`src/rtl/mem_ctrl_pkg.sv`:
```
// Shared definitions for the memory-stage access controller.
package mem_ctrl_pkg;

  localparam int MEM_DEPTH_DEF = 1000;

  typedef enum logic [2:0] {
    IDLE       = 3'd0,
    WR_SETUP   = 3'd1,
    WR_STROBE  = 3'd2,
    WR_HOLD    = 3'd3,
    RD_SETUP   = 3'd4,
    RD_STROBE  = 3'd5,
    RD_CAPTURE = 3'd6,
    RESP       = 3'd7
  } state_t;

endpackage

```
`src/rtl/mem_access_ctrl.sv`:
```
// Memory-stage sequencer: one load/store at a time, with setup/strobe/hold
// phasing on the data_mem strobes and a range-checked response to writeback.
module mem_access_ctrl
  import mem_ctrl_pkg::*;
#(
  parameter int DATA_W    = 16,
  parameter int ADDR_W    = 16,
  parameter int MEM_DEPTH = MEM_DEPTH_DEF,
  parameter int RD_W      = 3
) (
  input  logic              clk,
  input  logic              rst_n,
  input  logic              req_valid,
  output logic              req_ready,
  input  logic              req_we,
  input  logic [ADDR_W-1:0] req_addr,
  input  logic [DATA_W-1:0] req_wdata,
  input  logic [RD_W-1:0]   req_rd,
  output logic              resp_valid,
  output logic [DATA_W-1:0] resp_rdata,
  output logic [RD_W-1:0]   resp_rd,
  output logic              resp_fault,
  output logic              MemW,
  output logic              MemR,
  output logic [DATA_W-1:0] MemIn,
  output logic [ADDR_W-1:0] WriteAddr,
  input  logic [DATA_W-1:0] MemOut
);

  // One extra bit so a depth of exactly 2**ADDR_W still compares correctly.
  localparam logic [ADDR_W:0] DEPTH_L = (ADDR_W + 1)'(MEM_DEPTH);

  state_t            state, next_state;
  logic              accept;
  logic              addr_fault;
  logic [RD_W-1:0]   rd_q;

  assign req_ready  = (state == IDLE);
  assign resp_valid = (state == RESP);
  assign accept     = req_valid & req_ready;
  assign addr_fault = ({1'b0, req_addr} >= DEPTH_L);

  // NOTE: sequential state uses non-blocking assignments so every register
  // samples pre-edge values, independent of process evaluation order.
  always_ff @(posedge clk or negedge rst_n) begin
    if (!rst_n) state <= IDLE;
    else        state <= next_state;
  end

  // NOTE: default assigned first so no path through the case leaves
  // next_state unassigned, which would infer a latch.
  always_comb begin
    next_state = state;
    unique case (state)
      IDLE: begin
        if (req_valid) begin
          if (addr_fault)  next_state = RESP;
          else if (req_we) next_state = WR_SETUP;
          else             next_state = RD_SETUP;
        end
      end
      WR_SETUP:   next_state = WR_STROBE;
      WR_STROBE:  next_state = WR_HOLD;
      WR_HOLD:    next_state = RESP;
      RD_SETUP:   next_state = RD_STROBE;
      RD_STROBE:  next_state = RD_CAPTURE;
      RD_CAPTURE: next_state = RESP;
      RESP:       next_state = IDLE;
      default:    next_state = IDLE;
    endcase
  end

  // Strobes are decoded from next_state so they are flop outputs aligned to
  // the state they belong to. Address/data are loaded only at accept, which
  // keeps them stable from setup through hold/capture by construction.
  // NOTE: async reset on these flops makes the strobes fall the moment
  // rst_n asserts, without waiting for a clock edge.
  always_ff @(posedge clk or negedge rst_n) begin
    if (!rst_n) begin
      MemW       <= 1'b0;
      MemR       <= 1'b0;
      MemIn      <= '0;
      WriteAddr  <= '0;
      rd_q       <= '0;
      resp_rdata <= '0;
      resp_rd    <= '0;
      resp_fault <= 1'b0;
    end else begin
      MemW <= (next_state == WR_STROBE);
      MemR <= (next_state == RD_STROBE) || (next_state == RD_CAPTURE);

      if (accept && !addr_fault) begin
        rd_q <= req_rd;
        if (req_we) begin
          WriteAddr <= req_addr;
          MemIn     <= req_wdata;
        end else begin
          MemIn     <= DATA_W'(req_addr);
        end
      end

      // Response fields change only on entry to RESP and then hold.
      if (next_state == RESP) begin
        resp_fault <= (state == IDLE);
        resp_rd    <= (state == IDLE) ? req_rd : rd_q;
        resp_rdata <= (state == RD_CAPTURE) ? MemOut : '0;
      end
    end
  end

endmodule
```
`config.mk`:
```
export PLATFORM = ihp-sg13g2
export DESIGN_NAME = mem_access_ctrl
export DESIGN_NICKNAME = d
export VERILOG_FILES = /design/src/rtl/mem_ctrl_pkg.sv /design/src/rtl/mem_access_ctrl.sv
export SDC_FILE = /design/constraint.sdc
export NUM_CORES = 1
export LEC_CHECK = 0
export BUFFER_PORTS_ARGS = -buffer_cell sg13g2_buf_2
export CAP_MARGIN = 15
export CORE_ASPECT_RATIO = 0.6
export CORE_MARGIN = 20
export CORE_UTILIZATION = 45
export CTS_CLUSTER_SIZE = 8
export DETAILED_ROUTE_END_ITERATION = 12
export PLACE_DENSITY = 0.77
export SLEW_MARGIN = 10
export SYNTH_ARGS = -nofsm -noshare
export SYNTH_HDL_FRONTEND = slang
export SYNTH_SLANG_ARGS = --single-unit
```
`constraint.sdc`:
```
create_clock -name clk -period 1.4 [get_ports clk]
set_clock_uncertainty 0.2 [all_clocks]
set_input_delay 0.28 -clock clk [delete_from_list [all_inputs] [get_ports clk]]
set_output_delay 0.28 -clock clk [all_outputs]
set_load 0.03 [all_outputs]
```
`ihp-sg13g2_excerpts/config.mk`:
```
# Excerpt of ihp-sg13g2/config.mk
# A value set with ?= is a default, which the design's own settings replace.
export DONT_USE_CELLS += \
sg13g2_lgcp_1 \
sg13g2_sighold \
sg13g2_slgcp_1 \
sg13g2_dfrbp_2
export MIN_ROUTING_LAYER    ?= Metal2
export MAX_ROUTING_LAYER    ?= Metal5
```
`ihp-sg13g2_excerpts/tech.lef`:
```
# Excerpt of ihp-sg13g2/lef/sg13g2_tech.lef
LAYER Metal1
  TYPE ROUTING ;
  DIRECTION HORIZONTAL ;
  PITCH 0.42 ;
  WIDTH 0.16 ;
END Metal1
LAYER Metal2
  TYPE ROUTING ;
  DIRECTION VERTICAL ;
  PITCH 0.48 ;
  WIDTH 0.20 ;
END Metal2
LAYER Metal3
  TYPE ROUTING ;
  DIRECTION HORIZONTAL ;
  PITCH 0.42 ;
  WIDTH 0.20 ;
END Metal3
LAYER Metal4
  TYPE ROUTING ;
  DIRECTION VERTICAL ;
  PITCH 0.48 ;
  WIDTH 0.20 ;
END Metal4
LAYER Metal5
  TYPE ROUTING ;
  DIRECTION HORIZONTAL ;
  PITCH 0.42 ;
  WIDTH 0.20 ;
END Metal5
# Excerpt of ihp-sg13g2/lef/sg13g2_stdcell.lef
SITE CoreSite
  CLASS CORE ;
  SIZE 0.48 BY 3.78 ;
END CoreSite
```
`ihp-sg13g2_excerpts/setRC.tcl`:
```
# Excerpt of ihp-sg13g2/setRC.tcl
# kohm/um and pF/um, for estimates until the routed wires are extracted.
set_layer_rc -layer Metal2 -resistance 2.53519E-03 -capacitance 1.69121E-04
set_layer_rc -layer Metal3 -resistance 1.54329E-03 -capacitance 1.82832E-04
set_layer_rc -layer Metal4 -resistance 6.31424E-04 -capacitance 1.66454E-04
set_layer_rc -layer Metal5 -resistance 6.84051E-04 -capacitance 8.57431E-05
set_wire_rc -signal -resistance 2.07259E-03 -capacitance 1.73072E-04
set_wire_rc -clock -resistance 2.48603E-03 -capacitance 1.44812E-04
```
`ihp-sg13g2_excerpts/cells.lib`:
```
/* Excerpt of the cell library that the flow read, with its values unchanged. It holds, for a
   selection of cell families, the type with the most total area after synthesis of the first run.
   It also covers part of the worst setup path after layout of the first run. Delay tables are given
   for some arcs of that path, cut to the rows and columns near its slews and loads. Of an arc's
   conditions, only those that set its delay on the path are kept. The other tables are samples, cut
   to their first index points. Other cells, attributes and tables are omitted. */
/* ihp-sg13g2/lib/sg13g2_stdcell_typ_1p20V_25C.lib */
library (sg13g2_stdcell_typ_1p20V_25C) {
  delay_model : table_lookup;
  capacitive_load_unit (1,pf);
  leakage_power_unit : "1pW";
  time_unit : "1ns";
  voltage_unit : "1V";
  nom_temperature : 25;
  nom_voltage : 1.2;
  operating_conditions (sg13g2_stdcell_typ_1p20V_25C) {
    process : 1;
    temperature : 25;
    voltage : 1.2;
  }
  lu_table_template (TIMING_DELAY_7x7ds1) {
    variable_1 : input_net_transition;
    variable_2 : total_output_net_capacitance;
  }
  power_lut_template (passive_POWER_7x1ds1) {
    variable_1 : input_transition_time;
  }
  cell (sg13g2_and4_2) {
    area : 16.3296;
    pin (X) {
      direction : "output";
      function : "(A*B*C*D)";
      timing () {
        related_pin : "A";
        timing_sense : positive_unate;
        timing_type : combinational;
        cell_rise (TIMING_DELAY_7x7ds1) {
          index_1 ("0.0186, 0.0966, 0.174");
          index_2 ("0.001, 0.0468");
          values ( \
            "0.14227, 0.241777", \
            "0.174226, 0.273951", \
            "0.202519, 0.303009" \
          );
        }
      }
    }
    pin (A) {
      direction : "input";
      capacitance : 0.00237367;
    }
    pin (B) {
      direction : "input";
      capacitance : 0.00249258;
    }
    pin (C) {
      direction : "input";
      capacitance : 0.00249039;
    }
    pin (D) {
      direction : "input";
      capacitance : 0.0024971;
    }
  }
  cell (sg13g2_buf_2) {
    area : 9.072;
    pin (X) {
      direction : "output";
      function : "A";
      timing () {
        related_pin : "A";
        timing_sense : positive_unate;
        timing_type : combinational;
        cell_rise (TIMING_DELAY_7x7ds1) {
          index_1 ("0.0186, 0.0966, 0.174");
          index_2 ("0.001, 0.0468");
          values ( \
            "0.0560683, 0.126202", \
            "0.0935084, 0.164723", \
            "0.117733, 0.190429" \
          );
        }
        cell_fall (TIMING_DELAY_7x7ds1) {
          index_1 ("0.0186, 0.0966");
          index_2 ("0.001, 0.0468");
          values ( \
            "0.0610477, 0.122568", \
            "0.0973287, 0.160149" \
          );
        }
      }
    }
    pin (A) {
      direction : "input";
      capacitance : 0.00261926;
    }
  }
  cell (sg13g2_dfrbpq_1) {
    area : 48.9888;
    cell_leakage_power : 510.516;
    pin (Q) {
      direction : "output";
      function : "IQ";
    }
    pin (CLK) {
      direction : "input";
      capacitance : 0.00276968;
      internal_power () {
        rise_power (passive_POWER_7x1ds1) {
          index_1 ("0.0186, 0.0966");
          values ( \
            "0.0110468, 0.0106605" \
          );
        }
      }
    }
    pin (D) {
      direction : "input";
      capacitance : 0.00141962;
    }
    pin (RESET_B) {
      direction : "input";
      capacitance : 0.00508666;
    }
    ff (IQ,IQN) {
      clear : "RESET_B'";
      clocked_on : "CLK";
      next_state : "D";
    }
  }
  cell (sg13g2_dlygate4sd3_1) {
    area : 16.3296;
    pin (X) {
      direction : "output";
      function : "A";
      timing () {
        related_pin : "A";
        timing_sense : positive_unate;
        timing_type : combinational;
        cell_fall (TIMING_DELAY_7x7ds1) {
          index_1 ("0.0186, 0.0966, 0.174");
          index_2 ("0.001, 0.0234, 0.039");
          values ( \
            "0.35893, 0.437052, 0.476526", \
            "0.402075, 0.480173, 0.51913", \
            "0.438218, 0.516379, 0.555918" \
          );
        }
      }
    }
    pin (A) {
      direction : "input";
      capacitance : 0.00150175;
    }
  }
  cell (sg13g2_mux2_1) {
    area : 18.144;
    cell_leakage_power : 246.339;
    pin (X) {
      direction : "output";
      function : "(!S*A0)+(S*A1)";
      timing () {
        related_pin : "S";
        timing_sense : negative_unate;
        timing_type : combinational;
        when : "(A0 * !A1)";
        cell_fall (TIMING_DELAY_7x7ds1) {
          index_1 ("0.0186, 0.0966");
          index_2 ("0.001, 0.0234");
          values ( \
            "0.138607, 0.204684", \
            "0.171992, 0.237997" \
          );
        }
      }
    }
    pin (A0) {
      direction : "input";
      capacitance : 0.00278055;
    }
    pin (A1) {
      direction : "input";
      capacitance : 0.00288461;
    }
    pin (S) {
      direction : "input";
      capacitance : 0.00505031;
    }
  }
  cell (sg13g2_nand2_1) {
    area : 7.2576;
    cell_leakage_power : 81.2456;
    pin (Y) {
      direction : "output";
      function : "!(A*B)";
    }
    pin (A) {
      direction : "input";
      capacitance : 0.00288593;
    }
    pin (B) {
      direction : "input";
      capacitance : 0.00297812;
    }
  }
  cell (sg13g2_o21ai_1) {
    area : 9.072;
    cell_leakage_power : 126.64;
    pin (Y) {
      direction : "output";
      function : "!((A1+A2)*B1)";
      timing () {
        related_pin : "B1";
        timing_sense : negative_unate;
        timing_type : combinational;
        when : "(!A1 * A2)";
        cell_rise (TIMING_DELAY_7x7ds1) {
          index_1 ("0.0186, 0.0966");
          index_2 ("0.001, 0.0234, 0.039");
          values ( \
            "0.0262113, 0.103863, 0.156151", \
            "0.049992, 0.147256, 0.200681" \
          );
        }
      }
    }
    pin (A1) {
      direction : "input";
      capacitance : 0.00337155;
    }
    pin (A2) {
      direction : "input";
      capacitance : 0.0033406;
    }
    pin (B1) {
      direction : "input";
      capacitance : 0.00320963;
    }
  }
  cell (sg13g2_or2_1) {
    area : 9.072;
    pin (X) {
      direction : "output";
      function : "(A+B)";
      timing () {
        related_pin : "A";
        timing_sense : positive_unate;
        timing_type : combinational;
        cell_rise (TIMING_DELAY_7x7ds1) {
          index_1 ("0.0966, 0.174");
          index_2 ("0.001, 0.0234");
          values ( \
            "0.0935304, 0.160028", \
            "0.117497, 0.184864" \
          );
        }
      }
    }
    pin (A) {
      direction : "input";
      capacitance : 0.00246875;
    }
    pin (B) {
      direction : "input";
      capacitance : 0.00229712;
    }
  }
}
```
# Word-level counts from Yosys, hierarchy flattened
# Index checks and enable logic that the tools add are counted.
[word_totals] regBits=60 latch_bits=0 ramBits=0 mem_bits_ro=0 inputBits=55 output_inout_bits=56 wordCells=35 memories=0
[op_classes] n_addsub=0 multipliers=0 div_mod_pow=0 n_lt_le_gt_ge=1 n_eq_ne=11 shift=0 mux=7 n_bitwise=1 n_reduce_logical=6
[ops] operator="$mux 16" n=2
[ops] operator="$eq 3x3->1 const B" n=7
[ops] operator="$pmux 3 s7" n=1
[ops] operator="$ge 16x10->1 const B" n=1
[ops] operator="$mux 3" n=4
[ops] operator="$eq 3x2->1 const B" n=3
[ops] operator="$eq 3x1->1 const B" n=1
[ops] operator="$logic_not 3->1" n=1
[ops] operator="$reduce_and 2->1" n=1
[ops] operator="$reduce_or 2->1" n=1
[ops] operator="$and 1x1->1" n=1
[ops] operator="$logic_and 1x1->1" n=1
[ops] operator="$logic_not 1->1" n=1
[ops] operator="$logic_or 1x1->1" n=1

# Logic depth before layout (Yosys ltp)
# Gate-level depths: netlist of the first run.
[logic_depth] word_depth=6 mapped_depth=7 depth_no_buf=4

# Worst setup path after synthesis of the first run
# Ideal clock, no wire load.
[synth_path] kind="input to register" from="in req_addr[14]" to="reg WriteAddr[6]" setup_ns=0.122 t_arrival_ns=1.041 required_time_ns=1.078 path_slack_ns=0.036 stages=6 path_buffers=2 path_cell_list="nor4_2 > and2_1 > and4_1 > buf_8 > buf_16 > mux2_1"
[synth_between] elab_chain_len=4
[synth_lines] item="from (decl)" line_no="mem_access_ctrl.sv:16" text="input logic [ADDR_W-1:0] req_addr,"
[synth_lines] item="$ge 16x10->1" line_no="mem_access_ctrl.sv:41" text="assign addr_fault = ({1'b0, req_addr} >= DEPTH_L);"
[synth_lines] item="$logic_not 1->1" line_no="mem_access_ctrl.sv:92" text="if (accept && !addr_fault) begin"
[synth_lines] item="$logic_and 1x1->1" line_no="mem_access_ctrl.sv:92"
[synth_lines] item="$reduce_and 2->1 (no line)"
[synth_lines] item="to (signal assigned)" line_no="mem_access_ctrl.sv:95" text="WriteAddr <= req_addr;"
[synth_lines] item="to (decl)" line_no="mem_access_ctrl.sv:26" text="output logic [ADDR_W-1:0] WriteAddr,"
# Every way passes these cells.
# A chain may end at the register's enable or synchronous reset.

# Worst setup path in the final report of the first run
[layout_path] from="in req_addr[9]" to="reg WriteAddr[8]"
# The elaborated chain is that of the path after synthesis.

# Use of the excerpt's cells after synthesis of the first run
[synth_cells_by_type] cell_type="dfrbpq_1" n=60 total_area_um2=2939.3
[synth_cells_by_type] cell_type="mux2_1" n=36 total_area_um2=653.2
[synth_cells_by_type] cell_type="nand2_1" n=36 total_area_um2=261.3
[synth_cells_by_type] cell_type="o21ai_1" n=21 total_area_um2=190.5
[synth_cells_by_type] cell_type="buf_2" n=4 total_area_um2=36.3
[synth_cells_by_type] cell_type="or2_1" n=1 total_area_um2=9.1
[synth_cells_by_type] cell_type="types not in the excerpt (23)" n=62 total_area_um2=899.8
[synth_cells_by_type] cell_type="all cells" n=220 total_area_um2=4989.5

# Slew, load and delay along the final worst setup path of the first run
# Loads are pin plus wire capacitance. Wire resistance can move a delay away from a plain table lookup.
[layout_launch] kind="input to register" port_arrival_ns=0.2800
[layout_path_arcs] cell_type="dlygate4sd3_1" pins="A -> X" edge_in_out="fall -> fall" wire_delay_in_ns=0.0002 in_slew_ns=0.0004 fanout=1 output_load_pF=0.0087 cell_delay_ns=0.3756 t_out_ns=0.6558
[layout_path_arcs] cell_type="buf_2" pins="A -> X" edge_in_out="fall -> fall" wire_delay_in_ns=0.0001 in_slew_ns=0.0531 fanout=3 output_load_pF=0.0116 cell_delay_ns=0.0914 t_out_ns=0.7474
[layout_path_arcs] cell_type="o21ai_1" pins="B1 -> Y" edge_in_out="fall -> rise" wire_delay_in_ns=0.0001 in_slew_ns=0.0310 fanout=2 output_load_pF=0.0116 cell_delay_ns=0.0682 t_out_ns=0.8157
[layout_path_arcs] cell_type="or2_1" pins="A -> X" edge_in_out="rise -> rise" wire_delay_in_ns=0.0002 in_slew_ns=0.1450 fanout=2 output_load_pF=0.0069 cell_delay_ns=0.1263 t_out_ns=0.9421
[layout_path_arcs] cell_type="and4_2" pins="A -> X" edge_in_out="rise -> rise" wire_delay_in_ns=0.0000 in_slew_ns=0.0410 fanout=3 output_load_pF=0.0210 cell_delay_ns=0.1949 t_out_ns=1.1371
[layout_path_arcs] cell_type="buf_2" pins="A -> X" edge_in_out="rise -> rise" wire_delay_in_ns=0.0002 in_slew_ns=0.0753 fanout=2 output_load_pF=0.0130 cell_delay_ns=0.1018 t_out_ns=1.2392
[layout_path_arcs] cell_type="mux2_1" pins="S -> X" edge_in_out="rise -> fall" wire_delay_in_ns=0.0001 in_slew_ns=0.0389 fanout=1 output_load_pF=0.0044 cell_delay_ns=0.1572 t_out_ns=1.3965
[layout_path_end] t_arrival_ns=1.3965 required_time_ns=1.4118 path_slack_ns=0.0153

==> metrics.txt, run 1 <==
# TYPE chip_impl_metric gauge
chip_impl_metric{name="netlist-cell-type-count",unit=""} 29
chip_impl_info{name="min_delay_worst_type",value="in2reg"} 1
chip_impl_metric{name="setup_violations",unit=""} 0
chip_impl_info{name="count_leader_synth",value="sg13g2_dfrbpq_1"} 1
chip_impl_metric{name="num_vias",unit=""} 2238
chip_impl_metric{name="cts_htree_levels",unit=""} 4
chip_impl_metric{name="syn_avg_cell_area",unit="um^2"} 22.7
chip_impl_metric{name="place_congestion",unit=""} 0.564
chip_impl_metric{name="core.rowCount",unit=""} 20
chip_impl_info{name="critical_path.reg2reg.startpoint",value="state[1]"} 1
chip_impl_metric{name="synthesis.nets",unit=""} 275
chip_impl_metric{name="io_pins",unit=""} 111
chip_impl_metric{name="final_cells",unit=""} 419
chip_impl_metric{name="detailed_place_hpwl",unit="um"} 9060
chip_impl_metric{name="grt_overflow_total",unit=""} 0
chip_impl_metric{name="power-per-cell-area",unit="nW/um^2"} 808
chip_impl_metric{name="routed_via_density",unit=""} 5.34
chip_impl_info{name="synth.top_cells.by_area",value="sg13g2_dfrbpq_1, sg13g2_mux2_1, sg13g2_nand2_1, sg13g2_mux2_2, sg13g2_o21ai_1"} 1
chip_impl_metric{name="r2r.worst_path.cells",unit=""} 6
chip_impl_metric{name="synthesis.area",unit="um^2"} 4990
chip_impl_metric{name="numClockSinks",unit=""} 60
chip_impl_metric{name="clock_path_buffers",unit=""} 2
chip_impl_info{name="post-synth-top-area-cell",value="sg13g2_dfrbpq_1"} 1
chip_impl_metric{name="grt.metal2_usage",unit="%"} 18.0
chip_impl_info{name="synthFlopType",value="sg13g2_dfrbpq_1"} 1
chip_impl_metric{name="n_antenna_cell",unit=""} 0
chip_impl_metric{name="timing.final.crit_share",unit="%"} 98.9
chip_impl_metric{name="hold_ws",unit="ps"} 31.4
chip_impl_info{name="setup.worst_path.start_class",value="primary input"} 1
chip_impl_info{name="rsz_0062_raised_after_global_routing",value="true"} 1
chip_impl_info{name="timing.hold.worst_endpoint",value="WriteAddr[5]"} 1
chip_impl_metric{name="tightestPinTransition",unit="ps"} 222
chip_impl_metric{name="metal4_usage_in_global_routing",unit="%"} 0
chip_impl_metric{name="final_instance_area",unit="um^2"} 7190
chip_impl_metric{name="numPlacedInstances",unit=""} 367
chip_impl_metric{name="antenna_left",unit=""} 0
chip_impl_metric{name="tap-cell-count",unit=""} 0
chip_impl_info{name="endpoint_kind",value="register"} 1
chip_impl_metric{name="worst_setup_hold_path_clk_slew",unit="ps"} 30
chip_impl_metric{name="hold_path_depth",unit=""} 3
chip_impl_metric{name="crit_arrival",unit="ps"} 1400
chip_impl_metric{name="chipHeight",unit="um"} 122
chip_impl_metric{name="peakVddDrop",unit="V"} 0.0121
chip_impl_metric{name="power.leakage",unit="nW"} 257
chip_impl_metric{name="die_width",unit="um"} 176
chip_impl_info{name="failed_checks",value="max-fanout violations"} 1
chip_impl_metric{name="dieArea",unit="um^2"} 21400
chip_impl_metric{name="groute.usage.overall",unit="%"} 7.51
chip_impl_metric{name="final_layout_size_suffix_gt1_share",unit="%"} 40.6
chip_impl_info{name="min_from",value="req_addr[5]"} 1
chip_impl_metric{name="total_power",unit="mW"} 5.81
chip_impl_metric{name="largest_net_degree_at_the_start_of_global_routing",unit=""} 17
chip_impl_metric{name="dpl-instance-area",unit="um^2"} 6190
chip_impl_info{name="synth_commonest_cells",value="sg13g2_dfrbpq_1, sg13g2_mux2_1, sg13g2_nand2_1, sg13g2_o21ai_1, sg13g2_mux2_2"} 1
chip_impl_metric{name="groute.layer.metal3.usage",unit="%"} 12.7
chip_impl_info{name="ctsRootBufferMaster",value="sg13g2_buf_4"} 1
chip_impl_metric{name="io_buffers",unit=""} 110
chip_impl_metric{name="yosys_register_bits",unit=""} 60
chip_impl_metric{name="drt-pass1-iter-count",unit=""} 4
chip_impl_metric{name="grt_pass1_wl",unit="um"} 17500
chip_impl_metric{name="worstSkewPairLatency",unit="ps"} 330
chip_impl_metric{name="hold_viol",unit=""} 0
chip_impl_metric{name="final_routed_drc_violation_total",unit=""} 0
chip_impl_info{name="grt.busiest_layer",value="Metal2"} 1
chip_impl_metric{name="cap_violations",unit=""} 0
chip_impl_metric{name="clock.fmax",unit="MHz"} 722
chip_impl_metric{name="initial_antenna_violation_count",unit=""} 0
chip_impl_metric{name="layout_min_cycle_time",unit="ps"} 1380
chip_impl_metric{name="critPathRequiredTime",unit="ps"} 1410
chip_impl_metric{name="timing.reg2reg.setup_slack",unit="ps"} 100
chip_impl_metric{name="yosys.area.top_type_share",unit="%"} 58.9
chip_impl_metric{name="grt_pass1_vias",unit=""} 2557
chip_impl_metric{name="dp_slack",unit="ps"} -80.8
chip_impl_metric{name="path_max_fanout",unit=""} 3
chip_impl_metric{name="cts_buffers",unit=""} 17
chip_impl_metric{name="maxSlewViolCount",unit=""} 0
chip_impl_metric{name="seq_area_frac_synth",unit="%"} 58.9
chip_impl_metric{name="setup_tns",unit="ps"} 0
chip_impl_metric{name="routed_wire_length",unit="um"} 11400
chip_impl_metric{name="pins_over_their_fanout_limit",unit=""} 1
chip_impl_info{name="tritoncts",value="done"} 1
chip_impl_metric{name="start_util",unit="%"} 48.8
chip_impl_metric{name="drt-wirelength-per-cell",unit="um"} 27.3
chip_impl_info{name="result_of_the_run",value="finished, violations left"} 1
chip_impl_metric{name="max_slew_margin",unit="%"} 91.1
chip_impl_metric{name="worst_slack_setup_final",unit="ps"} 15.3
chip_impl_metric{name="syn_to_final_growth",unit="%"} 44.1
chip_impl_metric{name="placeableCoreArea",unit="um^2"} 10200
chip_impl_metric{name="postLayoutCoreUtil",unit="%"} 70.3
chip_impl_metric{name="finalNetCount",unit=""} 472
chip_impl_metric{name="synthesis.yosys.warnings",unit=""} 1
chip_impl_info{name="crit_type",value="in2reg"} 1
chip_impl_metric{name="synthCells",unit=""} 220
chip_impl_metric{name="drt_first_iter_violations",unit=""} 61
chip_impl_info{name="reg2reg_to",value="MemIn[6]"} 1
## where the power goes
part           internal, mW  switching, mW
clock                 0.867          0.469
sequential             2.78          0.120
combinational         0.723          0.847
total                  4.37           1.44
## layout by cell type (no fill, tap or decap), types with 2 or more instances in the layout
cell                  count
sg13g2_buf_2            117
sg13g2_dfrbpq_1          57
sg13g2_nand2_1           36
sg13g2_mux2_1            36
sg13g2_buf_1             32
sg13g2_buf_8             27
sg13g2_dlygate4sd3_1     27
sg13g2_o21ai_1           21
sg13g2_mux2_2            10
sg13g2_nor2b_1            9
sg13g2_inv_1              6
sg13g2_nor3_2             4
sg13g2_nor2_1             4
sg13g2_a21oi_1            4
sg13g2_buf_4              4
sg13g2_a221oi_1           3
sg13g2_a22oi_1            3
sg13g2_dfrbpq_2           3
sg13g2_nand2b_1           2
sg13g2_nand3_1            2
sg13g2_and2_1             2
## critical path, stage by stage
cell	delay, ps
sg13g2_dlygate4sd3_1	380
sg13g2_buf_2	90
sg13g2_o21ai_1	70
sg13g2_or2_1	130
sg13g2_and4_2	190
sg13g2_buf_2	100
sg13g2_mux2_1	160
## cell families after synthesis
logic type / synth area share (%)
AO/OA/AOI/OAI: 6.62
XOR/XNOR: 0.291
buffers and inverters: 5.38
flip-flops: 58.9
multiplexers: 17.1
AND/OR/NAND/NOR: 11.7
## worst max path at each step
stage	endpoint	depth (start not counted)	from
6_report	WriteAddr[8]	7	req_addr[9]
5_1_grt	resp_rdata[15]	8	req_addr[9]
4_1_cts	req_ready	3	state[1]
3_5_place_dp	rd_q[1]	6	req_addr[14]
3_3_place_gp	WriteAddr[4]	6	req_addr[14]
2_1_floorplan	WriteAddr[6]	6	req_addr[14]
## routing by layer
| layer | share of wire [%] | vias up | wire (um) |
|---|---|---|---|
| Metal2 | 53 | 1011 | 6070 |
| Metal3 | 47 | 14 | 5330 |
| Metal4 | 0.30 | 0 | 34 |
| Metal5 | 0 | - | 0 |
| Metal1 | - | 1213 | - |
## area by class of cell
type	count	area, um^2
Sequential cell	60	2940
Clock buffer	17	392
Inverter	2	10.9
Clock inverter	4	21.8
Fill cell	447	3040
Multi-Input combinational cell	146	1780
Timing Repair Buffer	190	2040
## sequential cells by signal, indices dropped and copies added (netlist names)
register	flops
resp_rdata	16
resp_fault	1
WriteAddr	16
resp_rd	3
MemR	1
MemW	1
MemIn	16
rd_q	3
state	3
## repair_timing
action / 4_1_cts / 5_1_grt
hold buffers: 27 / 0
endpoints found under the hold margin: 27 / 0
pin swaps: 1 / 3
setup buffers: 2 / 2
gates resized for setup: 11 / 7
setup endpoints to repair: 2 / 20
(Power assumes the default switching activity.)
==> run 2: changes to the inputs <==
--- a/config.mk
+++ b/config.mk
@@ -7,7 +7,6 @@
 export LEC_CHECK = 0
 export BUFFER_PORTS_ARGS = -buffer_cell sg13g2_buf_2
 export CAP_MARGIN = 15
-export CORE_ASPECT_RATIO = 0.6
 export CORE_MARGIN = 20
 export CORE_UTILIZATION = 45
 export CTS_CLUSTER_SIZE = 8
==> metrics.txt, run 2 (synthesis gave the netlist of run 1 again) <==
# TYPE chip_impl_metric gauge
chip_impl_info{name="result_of_the_run",value="finished, violations left"} 1
chip_impl_info{name="failed_checks",value="max-fanout violations"} 1
chip_impl_metric{name="clock.fmax",unit="MHz"} 727
chip_impl_metric{name="setup_violations",unit=""} 0
chip_impl_metric{name="cell_internal_pwr",unit="mW"} 4.29
chip_impl_info{name="setup.worst_path.start_class",value="register"} 1
chip_impl_info{name="timing.hold.worst_endpoint",value="WriteAddr[7]"} 1
chip_impl_metric{name="worstSkewPairLatency",unit="ps"} 330
chip_impl_metric{name="power.leakage",unit="nW"} 287
chip_impl_metric{name="syn_to_final_growth",unit="%"} 42.3
chip_impl_metric{name="io_buffers",unit=""} 110
chip_impl_metric{name="final_cells",unit=""} 420
chip_impl_info{name="critical_path.reg2reg.startpoint",value="state[1]"} 1
chip_impl_metric{name="drt-wirelength-per-cell",unit="um"} 26.8
chip_impl_metric{name="r2r.worst_path.cells",unit=""} 5
chip_impl_metric{name="tightestPinTransition",unit="ps"} 272
chip_impl_metric{name="drt-pass1-iter-count",unit=""} 4
chip_impl_metric{name="timing.reg2reg.setup_slack",unit="ps"} 100
chip_impl_metric{name="numClockSinks",unit=""} 60
chip_impl_metric{name="n_antenna_cell",unit=""} 0
chip_impl_metric{name="power.switching",unit="mW"} 1.43
chip_impl_metric{name="start_util",unit="%"} 46.5
chip_impl_metric{name="grt_pass1_wl",unit="um"} 17200
chip_impl_metric{name="routed_wire_length",unit="um"} 11300
chip_impl_metric{name="pins_over_their_fanout_limit",unit=""} 1
chip_impl_info{name="rsz_0062_raised_after_global_routing",value="true"} 1
chip_impl_metric{name="detailed_place_hpwl",unit="um"} 8600
chip_impl_metric{name="clockPowerShare",unit="%"} 23.4
chip_impl_metric{name="cts_htree_levels",unit=""} 4
chip_impl_metric{name="setup_tns",unit="ps"} 0
chip_impl_metric{name="io_pins",unit=""} 111
chip_impl_metric{name="peakVddDrop",unit="V"} 0.0108
chip_impl_info{name="min_from",value="req_addr[7]"} 1
chip_impl_metric{name="critPathRequiredTime",unit="ps"} 920
chip_impl_metric{name="grt_pass1_vias",unit=""} 2456
chip_impl_metric{name="crit_arrival",unit="ps"} 900
chip_impl_info{name="ctsRootBufferMaster",value="sg13g2_buf_4"} 1
chip_impl_metric{name="cap_violations",unit=""} 0
chip_impl_info{name="tritoncts",value="done"} 1
chip_impl_metric{name="sequentialPowerShare",unit="%"} 50.8
chip_impl_metric{name="routed_via_density",unit=""} 5.45
chip_impl_metric{name="chipHeight",unit="um"} 145
chip_impl_info{name="layout.cells.most_common",value="sg13g2_buf_2"} 1
chip_impl_metric{name="hold_path_depth",unit=""} 3
chip_impl_metric{name="antenna_left",unit=""} 0
chip_impl_metric{name="groute.usage.overall",unit="%"} 7.42
chip_impl_metric{name="pwr-share-comb",unit="%"} 25.8
chip_impl_metric{name="numPlacedInstances",unit=""} 370
chip_impl_metric{name="worst_slack_setup_final",unit="ps"} 24.1
chip_impl_metric{name="place_congestion",unit=""} 0.582
chip_impl_metric{name="core.rowCount",unit=""} 27
chip_impl_metric{name="initial_antenna_violation_count",unit=""} 0
chip_impl_metric{name="drt_first_iter_violations",unit=""} 106
chip_impl_metric{name="largest_net_degree_at_the_start_of_global_routing",unit=""} 17
chip_impl_metric{name="max_slew_margin",unit="%"} 89.2
chip_impl_metric{name="num_vias",unit=""} 2288
chip_impl_info{name="highest_count_cells_in_the_layout_ignoring_fill_and_taps",value="sg13g2_buf_2, sg13g2_dfrbpq_1, sg13g2_nand2_1, sg13g2_mux2_1, sg13g2_buf_1"} 1
chip_impl_metric{name="clock_path_buffers",unit=""} 2
chip_impl_metric{name="die_width",unit="um"} 145
chip_impl_metric{name="layout_min_cycle_time",unit="ps"} 1380
chip_impl_metric{name="dp_slack",unit="ps"} -115
chip_impl_metric{name="timing.final.crit_share",unit="%"} 98.3
chip_impl_metric{name="placeableCoreArea",unit="um^2"} 10700
chip_impl_metric{name="switching_share",unit="%"} 24.9
chip_impl_metric{name="grt_overflow_total",unit=""} 0
chip_impl_info{name="endpoint_kind",value="output pin"} 1
chip_impl_metric{name="final_layout_size_suffix_gt1_share",unit="%"} 41.2
chip_impl_metric{name="dieArea",unit="um^2"} 21100
chip_impl_metric{name="cts_buffers",unit=""} 17
chip_impl_metric{name="tap-cell-count",unit=""} 0
chip_impl_info{name="min_delay_worst_type",value="in2reg"} 1
chip_impl_metric{name="final_routed_drc_violation_total",unit=""} 0
chip_impl_info{name="crit_type",value="reg2out"} 1
chip_impl_metric{name="finalNetCount",unit=""} 473
chip_impl_metric{name="power-per-cell-area",unit="nW/um^2"} 806
chip_impl_metric{name="maxSlewViolCount",unit=""} 0
chip_impl_metric{name="path_max_fanout",unit=""} 6
chip_impl_metric{name="worst_setup_hold_path_clk_slew",unit="ps"} 30
chip_impl_metric{name="hold_viol",unit=""} 0
chip_impl_info{name="largestRegisters",value="MemIn: 16 flops, WriteAddr: 16 flops, resp_rdata: 16 flops"} 1
chip_impl_info{name="reg2reg_to",value="MemIn[3]"} 1
run 2: changes by cell type in the layout (fill, tap and decap cells not counted), sizes merged:
cell / before / now
dlygate4sd3: 27 / 24
buf: 180 / 184
run 2: layer usage:
metal | global-route usage (%) | up-vias | wire (um)
Metal2 | 20.7 | 1033 | 6710
Metal5 | 0 | - | 0
Metal3 | 10.3 | 41 | 4280
Metal1 | - | 1214 | -
Metal4 | 0 | 0 | 259
run 2: stage by stage:
stage / hold slack [ps] / cell area [um^2] / power (mW) / utilization, %
6_report: 21.4 / 7100 / 5.72 / 66.2
3_3_place_gp: 67.5 / 6180 / 4.22 / 57.6
3_5_place_dp: 65.8 / 6180 / 4.25 / 57.6
5_1_grt: 3.46 / 7100 / 5.96 / 66.2
4_1_cts: 13.4 / 7040 / 5.67 / 65.6
2_1_floorplan: 118 / 4990 / 3.78 / -
run 2: cell type report:
type / instances / area [um^2]
Inverter: 2 / 10.9
Sequential cell: 60 / 2940
Clock buffer: 17 / 392
Fill cell: 511 / 3630
Timing Repair Buffer: 191 / 1950
Multi-Input combinational cell: 146 / 1780
Clock inverter: 4 / 21.8
run 2: worst max-delay path, stage by stage (launching register included):
cell and delay, ps:
sg13g2_dfrbpq_2 220, sg13g2_buf_2 100, sg13g2_and3_1 150, sg13g2_buf_8 100
run 2: repair_timing:
| action | CTS | global route |
|---|---|---|
| endpoints found under the hold margin | 27 | 0 |
| pin swaps | 1 | 3 |
| hold buffers | 24 | 0 |
| gates resized for setup | 9 | 8 |
| setup buffers | 4 | 3 |
| endpoints found under the setup margin | 2 | 19 |
run 2: how the worst max path moves through the flow:
| stage | start | end | slack [ps] | cells past startpoint |
|---|---|---|---|---|
| global route | state[1] | resp_valid | -40 | 3 |
| floorplan | req_addr[14] | WriteAddr[6] | 40 | 6 |
| CTS | req_addr[9] | WriteAddr[3] | 0.9 | 7 |
| finish | state[1] | resp_valid | 20 | 3 |
| global placement | req_addr[14] | WriteAddr[6] | -70 | 6 |
| detailed placement | req_addr[14] | MemIn[7] | -120 | 7 |
run 2: power groups by stage:
stage / Combinational [mW] / Clock, mW / Sequential, mW
final: 1.48 / 1.34 / 2.91
after global routing: 1.60 / 1.43 / 2.93
after CTS: 1.41 / 1.35 / 2.91
after detailed placement: 1.33 / 0 / 2.92
after global placement: 1.31 / 0 / 2.91
after floorplan: 0.655 / 0 / 3.13
==> run 3: changes to the inputs <==
--- a/config.mk
+++ b/config.mk
@@ -5,12 +5,14 @@
 export SDC_FILE = /design/constraint.sdc
 export NUM_CORES = 1
 export LEC_CHECK = 0
+export ABC_AREA = 1
 export BUFFER_PORTS_ARGS = -buffer_cell sg13g2_buf_2
 export CAP_MARGIN = 15
 export CORE_MARGIN = 20
 export CORE_UTILIZATION = 45
 export CTS_CLUSTER_SIZE = 8
 export DETAILED_ROUTE_END_ITERATION = 12
+export GPL_ROUTABILITY_DRIVEN = 0
 export PLACE_DENSITY = 0.77
 export SLEW_MARGIN = 10
 export SYNTH_ARGS = -nofsm -noshare
==> metrics.txt, run 3 <==
# TYPE chip_impl_metric gauge
chip_impl_info{name="result_of_the_run",value="finished, violations left"} 1
chip_impl_info{name="failed_checks",value="max-fanout violations"} 1
chip_impl_info{name="crit_top_cell",value="sg13g2_buf_2"} 1
chip_impl_metric{name="syn_avg_cell_area",unit="um^2"} 17.9
chip_impl_metric{name="io_buffers",unit=""} 110
chip_impl_metric{name="dp_slack",unit="ps"} -139
chip_impl_metric{name="initial_antenna_violation_count",unit=""} 0
chip_impl_metric{name="cell_internal_pwr",unit="mW"} 4.55
chip_impl_metric{name="metal2Wirelength",unit="um"} 5770
chip_impl_metric{name="hold_viol",unit=""} 0
chip_impl_metric{name="setup_violations",unit=""} 0
chip_impl_info{name="synthFlopType",value="sg13g2_dfrbpq_1"} 1
chip_impl_metric{name="hold_ws",unit="ps"} 15.5
chip_impl_metric{name="maxSlewViolCount",unit=""} 0
chip_impl_metric{name="drt-wirelength-per-cell",unit="um"} 23.3
chip_impl_metric{name="worst_setup_hold_path_clk_slew",unit="ps"} 30
chip_impl_info{name="critical-path-slowest-cell",value="sg13g2_dfrbpq_2"} 1
chip_impl_metric{name="start_util",unit="%"} 46.4
chip_impl_metric{name="pwr-share-comb",unit="%"} 30.1
chip_impl_metric{name="length_of_routed_metal3_wiring",unit="um"} 5250
chip_impl_metric{name="netlist-cell-type-count",unit=""} 19
chip_impl_metric{name="grt_pass1_wl",unit="um"} 17000
chip_impl_info{name="crit_path_leading_delay_family",value="buffers and inverters"} 1
chip_impl_metric{name="numPlacedInstances",unit=""} 429
chip_impl_info{name="endpoint_kind",value="output pin"} 1
chip_impl_info{name="setup.worst_path.start_class",value="register"} 1
chip_impl_metric{name="switching_share",unit="%"} 26.1
chip_impl_info{name="tritoncts",value="done"} 1
chip_impl_info{name="synth_commonest_cells",value="sg13g2_dfrbpq_1, sg13g2_nand2_1, sg13g2_nand2_2, sg13g2_inv_1, sg13g2_o21ai_1"} 1
chip_impl_info{name="count_leader_synth",value="sg13g2_dfrbpq_1"} 1
chip_impl_metric{name="power.leakage",unit="nW"} 269
chip_impl_metric{name="worstSkewPairLatency",unit="ps"} 320
chip_impl_metric{name="finalNetCount",unit=""} 535
chip_impl_metric{name="chipHeight",unit="um"} 145
chip_impl_info{name="ctsRootBufferMaster",value="sg13g2_buf_4"} 1
chip_impl_metric{name="grt_pass1_vias",unit=""} 2597
chip_impl_metric{name="power-per-cell-area",unit="nW/um^2"} 841
chip_impl_metric{name="largest_net_degree_at_the_start_of_global_routing",unit=""} 17
chip_impl_metric{name="pins_over_their_fanout_limit",unit=""} 1
chip_impl_metric{name="total_power",unit="mW"} 6.15
chip_impl_metric{name="dieArea",unit="um^2"} 20900
chip_impl_metric{name="cap_violations",unit=""} 0
chip_impl_metric{name="n_antenna_cell",unit=""} 0
chip_impl_metric{name="yosys.area.top_type_share",unit="%"} 59.5
chip_impl_metric{name="detailroute.wirelength.metal4",unit="um"} 217
chip_impl_info{name="layout.cells.most_common",value="sg13g2_buf_2"} 1
chip_impl_metric{name="io_pins",unit=""} 111
chip_impl_metric{name="detailed_place_hpwl",unit="um"} 8790
chip_impl_metric{name="clock.fmax",unit="MHz"} 740
chip_impl_info{name="highest_count_cells_in_the_layout_ignoring_fill_and_taps",value="sg13g2_buf_2, sg13g2_dfrbpq_1, sg13g2_nand2_1"} 1
chip_impl_metric{name="cts_htree_levels",unit=""} 4
chip_impl_info{name="largestRegisters",value="MemIn: 16 flops, WriteAddr: 16 flops, resp_rdata: 16 flops"} 1
chip_impl_metric{name="worst_slack_setup_final",unit="ps"} 48.4
chip_impl_metric{name="synthCells",unit=""} 276
chip_impl_metric{name="groute.usage.overall",unit="%"} 7.37
chip_impl_metric{name="timing.critical_path.slowest_cell_delay",unit="ps"} 190
chip_impl_metric{name="final_cells",unit=""} 482
chip_impl_metric{name="timing.final.crit_share",unit="%"} 96.5
chip_impl_metric{name="postLayoutCoreUtil",unit="%"} 68.7
chip_impl_info{name="post-synth-top-area-cell",value="sg13g2_dfrbpq_1"} 1
chip_impl_metric{name="numClockSinks",unit=""} 60
chip_impl_metric{name="grt_overflow_total",unit=""} 0
chip_impl_metric{name="timing.critical_path.buf_inv",unit=""} 3
chip_impl_metric{name="core.rowCount",unit=""} 27
chip_impl_metric{name="clockPowerShare",unit="%"} 22.0
chip_impl_info{name="crit_type",value="reg2out"} 1
chip_impl_metric{name="num_vias",unit=""} 2424
chip_impl_metric{name="critPathRequiredTime",unit="ps"} 920
chip_impl_info{name="crit_chain",value="buf_2 > nand3_1 > inv_1 > buf_2"} 1
chip_impl_metric{name="clock_path_buffers",unit=""} 2
chip_impl_info{name="min_delay_worst_type",value="in2reg"} 1
chip_impl_metric{name="setup_tns",unit="ps"} 0
chip_impl_metric{name="tightestPinTransition",unit="ps"} 280
chip_impl_metric{name="sequentialPowerShare",unit="%"} 47.9
chip_impl_metric{name="path_max_fanout",unit=""} 6
chip_impl_metric{name="dpl-instance-area",unit="um^2"} 6320
chip_impl_metric{name="cts_buffers",unit=""} 17
chip_impl_metric{name="final_layout_size_suffix_gt1_share",unit="%"} 40.9
chip_impl_metric{name="placeableCoreArea",unit="um^2"} 10600
chip_impl_metric{name="final_routed_drc_violation_total",unit=""} 0
chip_impl_metric{name="routed_via_density",unit=""} 5.03
chip_impl_metric{name="tap-cell-count",unit=""} 0
chip_impl_metric{name="peakVddDrop",unit="V"} 0.0132
chip_impl_info{name="rsz_0062_raised_after_global_routing",value="true"} 1
chip_impl_metric{name="drt-pass1-iter-count",unit=""} 4
chip_impl_metric{name="antenna_left",unit=""} 0
chip_impl_metric{name="routed_wire_length",unit="um"} 11200
chip_impl_metric{name="power.switching",unit="mW"} 1.60
chip_impl_metric{name="synthesis.area",unit="um^2"} 4940
chip_impl_metric{name="synthesis.nets",unit=""} 331
chip_impl_metric{name="final_instance_area",unit="um^2"} 7310
chip_impl_info{name="synth.top_cells.by_area",value="sg13g2_dfrbpq_1, sg13g2_nand2_2, sg13g2_nand2_1, sg13g2_mux2_1, sg13g2_o21ai_1"} 1
chip_impl_metric{name="synthesis.yosys.warnings",unit=""} 1
chip_impl_metric{name="seq_area_frac_synth",unit="%"} 59.5
chip_impl_metric{name="die_width",unit="um"} 145
chip_impl_metric{name="max_slew_margin",unit="%"} 88.8
chip_impl_metric{name="crit_arrival",unit="ps"} 870
chip_impl_metric{name="drt_first_iter_violations",unit=""} 90
chip_impl_metric{name="syn_to_final_growth",unit="%"} 48.0
chip_impl_metric{name="layout_min_cycle_time",unit="ps"} 1350
chip_impl_metric{name="yosys_register_bits",unit=""} 60
## run 3: cell types whose count changed in the layout (fill, tap and decap cells not counted), moves of 9 or more
| cell | before | now |
|---|---|---|
| sg13g2_a21oi_1 | 4 | 13 |
| sg13g2_buf_1 | 32 | 41 |
| sg13g2_inv_1 | 6 | 29 |
| sg13g2_mux2_1 | 36 | 16 |
| sg13g2_mux2_2 | 10 | 0 |
| sg13g2_nand2_1 | 36 | 48 |
| sg13g2_nand2_2 | 0 | 41 |
| sg13g2_nor2_1 | 4 | 17 |
## run 3: area by class of cell
type | count | area, um^2
clock inverters | 4 | 21.8
clock buffers | 17 | 392
multi-input cells | 178 | 1740
flip-flops and latches | 60 | 2940
inverters | 26 | 143
fillers | 501 | 3320
repair buffers | 197 | 2070
## run 3: logic make-up (layout without fill, tap and decap cells)
family | Yosys count | in the layout | share of synthesized area (%)
AOI/OAI and AO/OA | 37 | 37 | 6.84
buffers and inverters | 38 | 244 | 5.51
and+or+nand+nor | 125 | 125 | 22.2
muxes | 16 | 16 | 5.88
DFF | 60 | 60 | 59.5
## run 3: repair_timing
action,CTS,global route
gates resized for setup,3,11
hold endpoints to repair,28,0
pin swaps,1,4
hold buffers,26,0
setup endpoints to repair,2,27
setup buffers,2,4
## run 3: power groups by stage
stage | Clock, mW | Combinational (mW) | Sequential (mW)
finish | 1.35 | 1.85 | 2.94
global route | 1.45 | 1.98 | 2.97
CTS | 1.38 | 1.60 | 2.94
detailed placement | 0 | 1.54 | 2.96
global placement | 0 | 1.50 | 2.96
floorplan | 0 | 0.720 | 3.21
## run 3: worst paths after layout
| path | depth (start not counted) | endpoint | slack [ps] | from |
|---|---|---|---|---|
| min reg2reg | 1 | WriteAddr[14] | 70 | WriteAddr[14] |
| min | 4 | WriteAddr[4] | 20 | req_addr[4] |
| max | 4 | resp_valid | 50 | state[1] |
| max in group asynchronous | 4 | WriteAddr[1] | 290 | rst_n |
| min in group asynchronous | 2 | rd_q[1] | 350 | rst_n |
| max reg2reg | 10 | resp_rdata[7] | 60 | state[2] |
## run 3: worst register-to-register path, delay by kind of cell, from the launching register on
| family | cells | stage delay, ps |
|---|---|---|
| and+or+nand+nor | 7 | 520 |
| DFF | 1 | 180 |
| buffers and inverters | 2 | 180 |
| AOI/OAI and AO/OA | 1 | 140 |
## run 3: per-layer routing
layer   vias to the layer above  GRT usage [%]  part of all wire, %
Metal3                       30           12.5                   47
Metal1                     1327              -                    -
Metal4                        0              0                  1.9
Metal5                        -              0                    0
Metal2                     1067           17.5                   51
